**config.mk**
```make
export PLATFORM = asap7
export DESIGN_NAME = dds_fcw_sequencer
export DESIGN_NICKNAME = d
export VERILOG_FILES = /design/src/rtl/dds_fcw_sequencer.sv
export SDC_FILE = /design/constraint.sdc
export NUM_CORES = 1
export LEC_CHECK = 0
export BUFFER_PORTS_ARGS = -buffer_cell BUFx3_ASAP7_75t_R
export CAP_MARGIN = 0
export CORE_MARGIN = 3
export CORE_UTILIZATION = 34
export CORNER = BC
export DETAILED_ROUTE_END_ITERATION = 8
export GPL_TIMING_DRIVEN = 0
export MAX_ROUTING_LAYER = M5
export PLACE_DENSITY_LB_ADDON = 0.08
export SYNTH_ARGS = -nofsm -noshare
export SYNTH_HDL_FRONTEND = slang
export SYNTH_SLANG_ARGS = --single-unit
```
**constraint.sdc**
```tcl
# times in ps, capacitances in fF
create_clock -name clk -period 815 [get_ports clk]
set_clock_uncertainty 5 [all_clocks]
set_input_delay 81.5 -clock clk [delete_from_list [all_inputs] [get_ports clk]]
set_output_delay 81.5 -clock clk [all_outputs]
set_load 2 [all_outputs]
```
**src/rtl/dds_fcw_sequencer.sv**
```systemverilog
// Frequency-sweep sequencer driving the DDS frequency control word as a dwell-timed staircase.
// Optional continuous looping of a sweep is enabled by defining DDS_SEQ_REPEAT_EN.
module dds_fcw_sequencer #(
  parameter int                FCW_W    = 32,
  parameter int                CNT_W    = 16,
  parameter logic [FCW_W-1:0]  IDLE_FCW = '0
) (
  input  logic             clk,
  input  logic             reset,
  input  logic             cfg_valid,
  output logic             cfg_ready,
  input  logic [FCW_W-1:0] cfg_start_fcw,
  input  logic [FCW_W-1:0] cfg_step,
  input  logic [CNT_W-1:0] cfg_steps,
  input  logic [CNT_W-1:0] cfg_dwell,
`ifdef DDS_SEQ_REPEAT_EN
  input  logic             cfg_repeat,
`endif
  input  logic             stop,
  output logic [FCW_W-1:0] fcw,
  output logic             fcw_update,
  output logic             busy,
  output logic             done
);

  typedef enum logic {IDLE = 1'b0, RUN = 1'b1} state_t;

  state_t           state, state_nxt;
  logic [FCW_W-1:0] start_q, step_q;
  logic [CNT_W-1:0] steps_q, dwell_q;
  logic [CNT_W-1:0] dwell_cnt, rem;
  logic [CNT_W-1:0] dwell_in;
  logic             rep_q;
  logic             xfer;
  logic             hold, advance, finish;

  // A zero dwell still presents each FCW for one cycle.
  assign dwell_in = (cfg_dwell == '0) ? CNT_W'(1) : cfg_dwell;
  assign xfer     = (state == IDLE) && cfg_valid;

  // RUN-state decision tree, stop has priority over everything else
  assign hold     = (state == RUN) && !stop && (dwell_cnt > CNT_W'(1));
  assign advance  = (state == RUN) && !stop && !hold && (rem != '0);
  assign finish   = (state == RUN) && !stop && !hold && (rem == '0);

  always_ff @(posedge clk) begin
    if (reset) state <= IDLE;
    else       state <= state_nxt;
  end

  always_comb begin
    state_nxt = state;
    case (state)
      IDLE: if (cfg_valid)            state_nxt = RUN;
      RUN:  if (stop)                 state_nxt = IDLE;
            else if (finish && !rep_q) state_nxt = IDLE;
      default:                        state_nxt = IDLE;
    endcase
  end

  always_comb begin
    cfg_ready = (state == IDLE);
    busy      = (state == RUN);
  end

  always_ff @(posedge clk) begin
    if (reset) begin
      fcw        <= IDLE_FCW;
      fcw_update <= 1'b0;
      done       <= 1'b0;
      dwell_cnt  <= '0;
      rem        <= '0;
      start_q    <= '0;
      step_q     <= '0;
      steps_q    <= '0;
      dwell_q    <= '0;
    end else begin
      fcw_update <= 1'b0;
      done       <= 1'b0;
      if (xfer) begin
        start_q    <= cfg_start_fcw;
        step_q     <= cfg_step;
        steps_q    <= cfg_steps;
        dwell_q    <= dwell_in;
        fcw        <= cfg_start_fcw;
        dwell_cnt  <= dwell_in;
        rem        <= cfg_steps;
        fcw_update <= 1'b1;
      end else if (state == RUN) begin
        if (stop) begin
          fcw        <= IDLE_FCW;
          fcw_update <= 1'b1;
        end else if (hold) begin
          dwell_cnt <= dwell_cnt - CNT_W'(1);
        end else if (advance) begin
          fcw        <= fcw + step_q;
          rem        <= rem - CNT_W'(1);
          dwell_cnt  <= dwell_q;
          fcw_update <= 1'b1;
        end else begin
          done <= 1'b1;
          // Looping pass restarts from the latched start value.
          if (rep_q) begin
            fcw        <= start_q;
            rem        <= steps_q;
            dwell_cnt  <= dwell_q;
            fcw_update <= 1'b1;
          end
        end
      end
    end
  end

`ifdef DDS_SEQ_REPEAT_EN
  always_ff @(posedge clk) begin
    if (reset)     rep_q <= 1'b0;
    else if (xfer) rep_q <= cfg_repeat;
  end
`else
  assign rep_q = 1'b0;
`endif

endmodule

```
==> impl_metrics.json, run 1 <==
{
  "crit_chain": "AND3x4 > AND5x2 > AND5x2 > AO21x2 > OA211x2 > BUFx2 > AOI21x1 > AO32x1 > NOR2x1",
  "syn_area_sq_um": 118.5,
  "fmax_mhz": 3241,
  "min_period_ps": 308.5,
  "postCtsSetupBuffers": 0,
  "drt-initial-drc-count": 205,
  "synth-async-reset-ratio": 0,
  "synthTopCellsByCount": "DFFHQNx1, OA211x2, NAND2x1",
  "synth_ff_type": "DFFHQNx1",
  "antenna_cells": 0,
  "cts-htree-levels": 4,
  "vias_per_cell": 7.635,
  "initial_utilization": 0.3464,
  "synth_area_leaders": "DFFHQNx1, OA211x2, XNOR2x2",
  "num_io_pins": 136,
  "setup_viol": 0,
  "insertion_delay_ps": 64,
  "cap_violations": 0,
  "place_hpwl_um": 2871,
  "yosys.area.top_type": "DFFHQNx1",
  "numClockSinks": 115,
  "yosys_warnings": 1,
  "floorplan.rows": 68,
  "coreArea_sq_um": 342.0,
  "slew_headroom": 0.8219,
  "p_clk_frac": 0.343,
  "wire_per_inst_um": 3.017,
  "cp_common_cell": "AND5x2",
  "status": "completed",
  "clk_path_buf_depth": 2,
  "ant_nets": 0,
  "grt_usage": 0.09088,
  "switching_power_mw": 0.2445,
  "drc": 0,
  "comb_power_share": 0.324,
  "syn_nets": 1006,
  "final_area_sq_um": 139.7,
  "synth-simple-area-share": 0.2194,
  "netlist.area_leader.share": 0.2830,
  "synth-compound-area-share": 0.3004,
  "cts_root_buf": "BUFx4",
  "fp.dieW_um": 24.67,
  "worstSetupPathType": "reg -> reg",
  "io_buffers": 134,
  "worstMarginPinSlew_ps": 57.01,
  "crit_family": "simple AND/OR/NAND/NOR gates",
  "synth.avg_cell_area_sq_um": 0.1309,
  "finalCritPeriodShare": 0.3786,
  "worst_ep_arrival_time_ps": 356,
  "synth_cell_types": 47,
  "syn_inst": 905,
  "p_leak_nw": 93.29,
  "synth_comb_area_leader": "compound AO/OA/AOI/OAI gates",
  "slew_viol_final": 0,
  "worstPathRequired_ps": 862,
  "grt_max_degree": 17,
  "dieHeight_um": 24.67,
  "slowest_delay_ps": 54,
  "dr_total_vias": 9215,
  "yosys.cell_count.top_type": "DFFHQNx1",
  "synth_xor_area_frac": 0.1072,
  "synth-seq-area-share": 0.2830,
  "grt_pass1_vias": 8632,
  "finalHoldViolCount": 0,
  "drt_first_pass_iters": 5,
  "finalNonFillerCells": 1207,
  "vdd_drop_max_mv": 1.517,
  "end_kind": "flip-flop",
  "place_congestion": 0.6129,
  "grt_pass1_wl_um": 5229,
  "power_mw": 0.8000,
  "cp_num_buf_inv": 1,
  "fin_ws_ps": 506.5,
  "ys_ff_latch": 115,
  "drt-total-wl_um": 3642,
  "overflow": 0,
  "start_kind": "flip-flop",
  "clkTransAtPathRegs_ps": 11,
  "synthAdderAreaFrac": 0.02941,
  "p_per_area_mw_per_mm2": 5728,
  "worst_hold_path_type": "in -> reg",
  "rsz0062_at_grt": "no",
  "power_frac_seq": 0.334,
  "cp_slowest_cell": "DFFHQNx1",
  "netSwitchingFraction": 0.3057,
  "drive_gt1_frac": 0.5201,
  "postCtsHoldBufs": 0,
  "cts.repair.resized": 0,
  "place_ws_ps": 506.7,
  "placedInstanceArea_sq_um": 134.2,
  "p_int_mw": 0.5554,
  "finalNetCount": 1159,
  "cts_tree": "built",
  "worstPathMaxFanout": 10,
  "area_growth_pct": 17.88,
  "dieArea_sq_um": 608.5,
  "cts_buffers": 17,
  "tns_ps": 0,
  "placed_cells": 1175
}
-- final cells by class --
| class | instances | area [sq um] |
|---|---|---|
| well taps | 136 | 3.966 |
| fillers | 1815 | 202.4 |
| multi-input cells | 672 | 77.77 |
| inverters | 58 | 2.581 |
| flip-flops and latches | 115 | 33.53 |
| clock inverters | 5 | 0.3937 |
| plain buffers | 60 | 4.593 |
| clock buffers | 27 | 5.103 |
| repair buffers | 134 | 11.72 |
-- power groups by stage --
stage / Sequential [mW] / Combinational, mW / Clock, mW
3_5_place_dp: 0.273 / 0.260 / 0
5_1_grt: 0.269 / 0.271 / 0.285
6_report: 0.267 / 0.259 / 0.274
4_1_cts: 0.267 / 0.261 / 0.277
2_1_floorplan: 0.269 / 0.208 / 0
3_3_place_gp: 0.273 / 0.260 / 0
-- per-stage QoR --
stage,utilization,hold slack [ps]
finish,0.4083,27.87
floorplan,-,32.12
global placement,0.3922,35.04
CTS,0.4083,24.42
global route,0.4083,23.69
detailed placement,0.3922,34.69
-- path summary, 6_finish.rpt --
| check | to | startpoint | cells after the start | slack [ps] |
|---|---|---|---|---|
| setup / recovery | fcw[21]$_SDFFE_PP0P_ | rem[0]$_SDFFE_PP0P_ | 9 | 506 |
| hold / removal | fcw[30]$_SDFFE_PP0P_ | reset | 2 | 28 |
| setup reg to reg | fcw[21]$_SDFFE_PP0P_ | rem[0]$_SDFFE_PP0P_ | 9 | 506 |
| hold reg to reg | dwell_q[11]$_SDFFE_PP0P_ | dwell_q[11]$_SDFFE_PP0P_ | 1 | 36 |
-- sequential cells by signal, summed over array words and instances, names as in the netlist --
| register | count |
|---|---|
| done | 1 |
| fcw | 32 |
| step_q | 32 |
| dwell_q | 16 |
| rem | 16 |
| fcw_update | 1 |
| busy | 1 |
| dwell_cnt | 16 |
-- per-layer routing --
metal	GRT usage	routed length [um]
M7	-	0
M4	0.03016	297
M5	0.02405	177
M3	0.1339	1649
M2	0.1526	1517
M6	-	0
-- layout by cell type (no fill, tap or decap), types with 25 or more instances in the layout --
master	synthesis	layout
XNOR2x2	47	47
XOR2x2	30	30
OA211x2	89	89
AO221x1	27	27
OR2x2	30	30
OA21x2	47	47
AO21x1	44	44
DFFHQNx1	115	115
AND3x1	38	38
AND2x2	42	42
NAND2x1	76	76
BUFx3	2	136
BUFx2	55	58
AND4x1	25	25
INVx1	57	57
MAJx2	25	25
-- cells by family (layout without fill, tap and decap cells) --
group | count (synthesis) | in the layout
buffers and inverters | 118 | 284
adder cells (fa/ha/maj) | 26 | 26
AO/OA/AOI/OAI | 291 | 291
AND/OR/NAND/NOR | 276 | 276
flip-flops | 115 | 115
XOR/XNOR | 79 | 79
(Power assumes the default switching activity.)
==> inputs of run 2 (changes only) <==
==> constraint.sdc (replaced) <==
# times in ps, capacitances in fF
create_clock -name clk -period 290 [get_ports clk]
set_clock_uncertainty 5 [all_clocks]
set_input_delay 29 -clock clk [delete_from_list [all_inputs] [get_ports clk]]
set_output_delay 29 -clock clk [all_outputs]
set_load 2 [all_outputs]
==> impl_metrics.json, run 2 (synthesized netlist as in run 1, its figures left out) <==
{
  "comb_power_share": 0.345,
  "tns_ps": 0,
  "r2r_end": "fcw[18]$_SDFFE_PP0P_",
  "grt_pass1_wl_um": 5439,
  "cts_root_buf": "BUFx4",
  "dieArea_sq_um": 608.5,
  "worstPathMaxFanout": 4,
  "clk_path_buf_depth": 2,
  "p_int_mw": 1.615,
  "finalNetCount": 1341,
  "hold_end": "fcw[22]$_SDFFE_PP0P_",
  "area_growth_pct": 29.53,
  "place_congestion": 0.6129,
  "cap_violations": 0,
  "ff2ff_setup_slack_ps": 5,
  "overflow": 0,
  "hold_ws_ps": 3.310,
  "holdPathStages": 3,
  "slew_headroom": 0.8172,
  "io_buffers": 134,
  "reg2reg_from": "fcw[1]$_SDFFE_PP0P_",
  "insertion_delay_ps": 64,
  "slew_viol_final": 0,
  "hold_start": "cfg_start_fcw[22]",
  "p_leak_nw": 102.9,
  "worstPathRequired_ps": 344,
  "dieHeight_um": 24.67,
  "start_kind": "flip-flop",
  "cts_buffers": 17,
  "power_frac_seq": 0.323,
  "switching_power_mw": 0.7060,
  "place_hpwl_um": 2871,
  "utilization": 0.4487,
  "min_period_ps": 285.2,
  "p_per_area_mw_per_mm2": 15130,
  "worstSetupPathType": "reg -> reg",
  "fmax_mhz": 3507,
  "drc": 0,
  "reg_top3": "fcw (32), step_q (32)",
  "clkTransAtPathRegs_ps": 12,
  "reg2reg_depth": 10,
  "grt_pass1_vias": 9370,
  "drive_gt1_frac": 0.5994,
  "final_common_cell": "BUFx2",
  "drt-initial-drc-count": 170,
  "floorplan.rows": 68,
  "netSwitchingFraction": 0.3041,
  "finalHoldViolCount": 0,
  "setup_viol": 0,
  "end_kind": "flip-flop",
  "cts_tree": "built",
  "rsz0062_at_grt": "yes",
  "initial_utilization": 0.3464,
  "power_mw": 2.321,
  "coreArea_sq_um": 342.0,
  "grt_max_degree": 17,
  "grt_usage": 0.09313,
  "antenna_cells": 0,
  "wire_per_inst_um": 2.693,
  "ant_nets": 0,
  "drt_first_pass_iters": 4,
  "numClockSinks": 115,
  "fp.dieW_um": 24.67,
  "p_clk_frac": 0.332,
  "vias_per_cell": 7.215,
  "status": "completed",
  "final_cell_mix": "BUFx2, BUFx3, DFFHQNx1",
  "worst_hold_path_type": "in -> reg",
  "vdd_drop_max_mv": 4.301,
  "drt-total-wl_um": 3741,
  "worstMarginPinSlew_ps": 58.49,
  "finalCritPeriodShare": 0.9834,
  "num_io_pins": 136,
  "worst_ep_arrival_time_ps": 339,
  "dr_total_vias": 10020,
  "cts-htree-levels": 4
}
[run 2: changes by cell type in the layout (fill, tap and decap cells not counted)]
cell / before / now
BUFx3: 136 / 155
AO21x1: 44 / 43
AND4x1: 25 / 24
AO21x2: 1 / 2
AND4x2: 0 / 1
DFFHQNx2: 0 / 10
DFFHQNx1: 115 / 105
BUFx2: 58 / 219
BUFx4f: 2 / 4
[run 2: worst max path at each step]
stage / cells past startpoint / from / to
2_1_floorplan: 9 / rem[0]$_SDFFE_PP0P_ / fcw[29]$_SDFFE_PP0P_
3_3_place_gp: 9 / rem[0]$_SDFFE_PP0P_ / fcw[6]$_SDFFE_PP0P_
3_5_place_dp: 9 / rem[0]$_SDFFE_PP0P_ / fcw[6]$_SDFFE_PP0P_
4_1_cts: 8 / fcw[3]$_SDFFE_PP0P_ / fcw[27]$_SDFFE_PP0P_
5_1_grt: 10 / fcw[10]$_SDFFE_PP0P_ / fcw[29]$_SDFFE_PP0P_
6_report: 10 / fcw[1]$_SDFFE_PP0P_ / fcw[18]$_SDFFE_PP0P_
[run 2: what timing repair did]
item	in CTS	in global routing
resized for setup	4	11
hold buffers	157	5
pin swaps	2	8
hold endpoints to repair	110	5
endpoints found under the setup margin	42	32
setup buffers	3	17
[run 2: layer usage]
metal  track usage  up-vias  share of wire  routed length, um
M1               -     3965              -                  -
M2          0.1573     5554           0.41               1551
M3          0.1413      406           0.47               1740
M4         0.02670       96          0.076                286
M5         0.02244        0          0.044                163
M6               -        0              0                  0
M7               -        -              0                  0
[run 2: cell type report]
type	count	area [sq um]
Tap cell	136	3.966
Inverter	58	2.581
Clock buffer	27	5.103
Multi-Input combinational cell	672	77.80
Timing Repair Buffer	316	25.28
Buffer	60	4.666
Sequential cell	115	33.68
Fill cell	1879	188.6
Clock inverter	5	0.3937
[run 2: power groups by stage]
stage	Clock, mW	Sequential [mW]	Combinational (mW)
2_1_floorplan	0	0.756	0.585
3_3_place_gp	0	0.767	0.730
3_5_place_dp	0	0.766	0.731
4_1_cts	0.780	0.750	0.784
5_1_grt	0.801	0.754	0.836
6_report	0.771	0.749	0.801
[run 2: critical path: stages (launching register included)]
cell	delay (ps)
DFFHQNx1	44
INVx1	17
FAx1	23
MAJx2	27
OA211x2	25
OR4x1	31
AND2x2	21
OA21x2	22
XNOR2x2	19
AO221x1	20
OA211x2	25
[run 2: through the flow]
| step | worst slack [ps] | instances | area [sq um] |
|---|---|---|---|
| 2_1_floorplan | 9.298 | 905 | 118.5 |
| 3_3_place_gp | -19.04 | 1175 | 134.2 |
| 3_5_place_dp | -18.34 | 1175 | 134.2 |
| 4_1_cts | 0.7338 | 1367 | 151.4 |
| 5_1_grt | -2.161 | 1389 | 153.5 |
| 6_report | 4.823 | 1389 | 153.5 |
==> inputs of run 3 (changes only) <==
--- a/config.mk
+++ b/config.mk
@@ -13,7 +13,6 @@
 export DETAILED_ROUTE_END_ITERATION = 8
 export GPL_TIMING_DRIVEN = 0
 export MAX_ROUTING_LAYER = M5
-export PLACE_DENSITY_LB_ADDON = 0.08
 export SYNTH_ARGS = -nofsm -noshare
 export SYNTH_HDL_FRONTEND = slang
 export SYNTH_SLANG_ARGS = --single-unit
==> impl_metrics.json, run 3 (synthesized netlist as in run 1, its figures left out) <==
{
  "worst_ep_arrival_time_ps": 331,
  "drt_first_pass_iters": 4,
  "slew_viol_final": 0,
  "hold_ws_ps": 2.883,
  "ff2ff_setup_slack_ps": 5,
  "vdd_drop_max_mv": 6.508,
  "status": "completed",
  "end_kind": "flip-flop",
  "fillCellCount": 1795,
  "cts_tree": "built",
  "worstSetupPathType": "reg -> reg",
  "finalCritPeriodShare": 0.9812,
  "cts-htree-levels": 4,
  "fmax_mhz": 3514,
  "cts_buffers": 17,
  "worst_hold_path_type": "in -> reg",
  "worstPathMaxFanout": 6,
  "finalNetCount": 1349,
  "min_period_ps": 284.5,
  "grt_usage": 0.09024,
  "dieHeight_um": 24.67,
  "antenna_cells": 0,
  "initial_utilization": 0.3464,
  "overflow": 0,
  "area_growth_pct": 31.13,
  "clk_path_buf_depth": 2,
  "finalHoldViolCount": 0,
  "place_ws_ps": -13.97,
  "startpoint": "fcw[3]$_SDFFE_PP0P_",
  "floorplan.rows": 68,
  "numClockSinks": 115,
  "cts_root_buf": "BUFx4",
  "drt-total-wl_um": 3595,
  "setup_viol": 0,
  "worstPathRequired_ps": 336,
  "cap_violations": 0,
  "wl_m2_um": 1450,
  "reg2reg_from": "fcw[3]$_SDFFE_PP0P_",
  "ant_nets": 0,
  "start_kind": "flip-flop",
  "clkTransAtPathRegs_ps": 13,
  "slew_headroom": 0.8238,
  "place_hpwl_um": 2756,
  "drt-initial-drc-count": 203,
  "fin_ws_ps": 5.451,
  "route.m4.wl_um": 343,
  "reg2reg_depth": 8,
  "reg_top3": "fcw (32), step_q (32)",
  "p_leak_nw": 104.7,
  "r2r_end": "fcw[27]$_SDFFE_PP0P_",
  "place_congestion": 0.6218,
  "final_cell_mix": "BUFx2, BUFx3, DFFHQNx1",
  "wl_m3_um": 1677,
  "p_per_area_mw_per_mm2": 15790,
  "worstMarginPinSlew_ps": 56.39,
  "drive_gt1_frac": 0.6035,
  "grt_max_degree": 17,
  "dieArea_sq_um": 608.5,
  "num_io_pins": 136,
  "grt_pass1_wl_um": 5344,
  "final_common_cell": "BUFx2",
  "wire_per_inst_um": 2.573,
  "dr_total_vias": 10150,
  "endpoint": "fcw[27]$_SDFFE_PP0P_",
  "insertion_delay_ps": 64,
  "vias_per_cell": 7.263,
  "coreArea_sq_um": 342.0,
  "rsz0062_at_grt": "no",
  "io_buffers": 134,
  "fp.dieW_um": 24.67,
  "drc": 0,
  "grt_pass1_vias": 9489
}
[run 3: cell count changes in the layout (fill, tap and decap cells not counted), moves of 3 or more]
cell,delta
BUFx12,-4
INVx6,+3
BUFx3,+5
INVx3,-4
BUFx24,+4
[run 3: metrics by stage]
step / instance area (sq um) / TNS [ps] / instances / total power, mW / utilization
2_1_floorplan: 118.5 / 0 / 905 / 1.341 / -
3_3_place_gp: 134.2 / -410.0 / 1175 / 1.489 / 0.3922
3_5_place_dp: 134.2 / -395.8 / 1175 / 1.491 / 0.3922
4_1_cts: 152.7 / 0 / 1367 / 2.438 / 0.4465
5_1_grt: 155.4 / 0 / 1397 / 2.518 / 0.4542
6_report: 155.4 / 0 / 1397 / 2.453 / 0.4542
[run 3: area by class of cell]
class	instances	area, sq um	share of cell area
buffer	60	4.607	0.02965
inverter	58	2.595	0.01670
sequential	115	33.71	0.2170
tap	136	3.966	0.02553
multi-input combinational	672	77.78	0.5007
timing repair buffer	324	25.91	0.1668
clock inverter	7	0.9769	0.006288
clock buffer	25	5.817	0.03744
[run 3: worst max-delay path: stages (launching register included)]
cell and delay [ps]:
DFFHQNx2 50, XNOR2x2 29, OR5x1 41, OA211x2 33
OA221x2 33, OA21x2 24, OR4x1 27, AND3x1 15
AOI221x1 11
[run 3: worst min-delay path by stage]
stage	slack [ps]	from	end	depth (start not counted)
global route	0.03	cfg_step[28]	step_q[28]$_SDFFE_PP0P_	4
floorplan	29	cfg_steps[15]	rem[15]$_SDFFE_PP0P_	2
global placement	35	dwell_q[11]$_SDFFE_PP0P_	dwell_q[11]$_SDFFE_PP0P_	1
CTS	0.06	cfg_dwell[12]	dwell_q[12]$_SDFFE_PP0P_	4
detailed placement	35	dwell_q[11]$_SDFFE_PP0P_	dwell_q[11]$_SDFFE_PP0P_	1
finish	3	cfg_start_fcw[1]	fcw[1]$_SDFFE_PP0P_	5
[run 3: layer usage]
| metal | vias to the layer above | share of wire | track usage |
|---|---|---|---|
| M7 | - | 0 | - |
| M4 | 90 | 0.095 | 0.02702 |
| M2 | 5569 | 0.40 | 0.1558 |
| M1 | 3980 | - | - |
| M3 | 507 | 0.47 | 0.1367 |
| M5 | 0 | 0.034 | 0.01696 |
| M6 | 0 | 0 | - |
[run 3: what timing repair did]
item	in CTS	in global routing
endpoints found under the setup margin	43	26
pin swaps	2	7
setup buffers	5	18
endpoints found under the hold margin	110	12
hold buffers	155	12
resized for setup	3	12
[run 3: power by group]
| part | internal [mW] | switching, mW | total (mW) |
|---|---|---|---|
| logic | 0.441 | 0.357 | 0.797 |
| clock network | 0.592 | 0.314 | 0.906 |
| registers | 0.679 | 0.0707 | 0.749 |
| total | 1.71 | 0.742 | 2.45 |
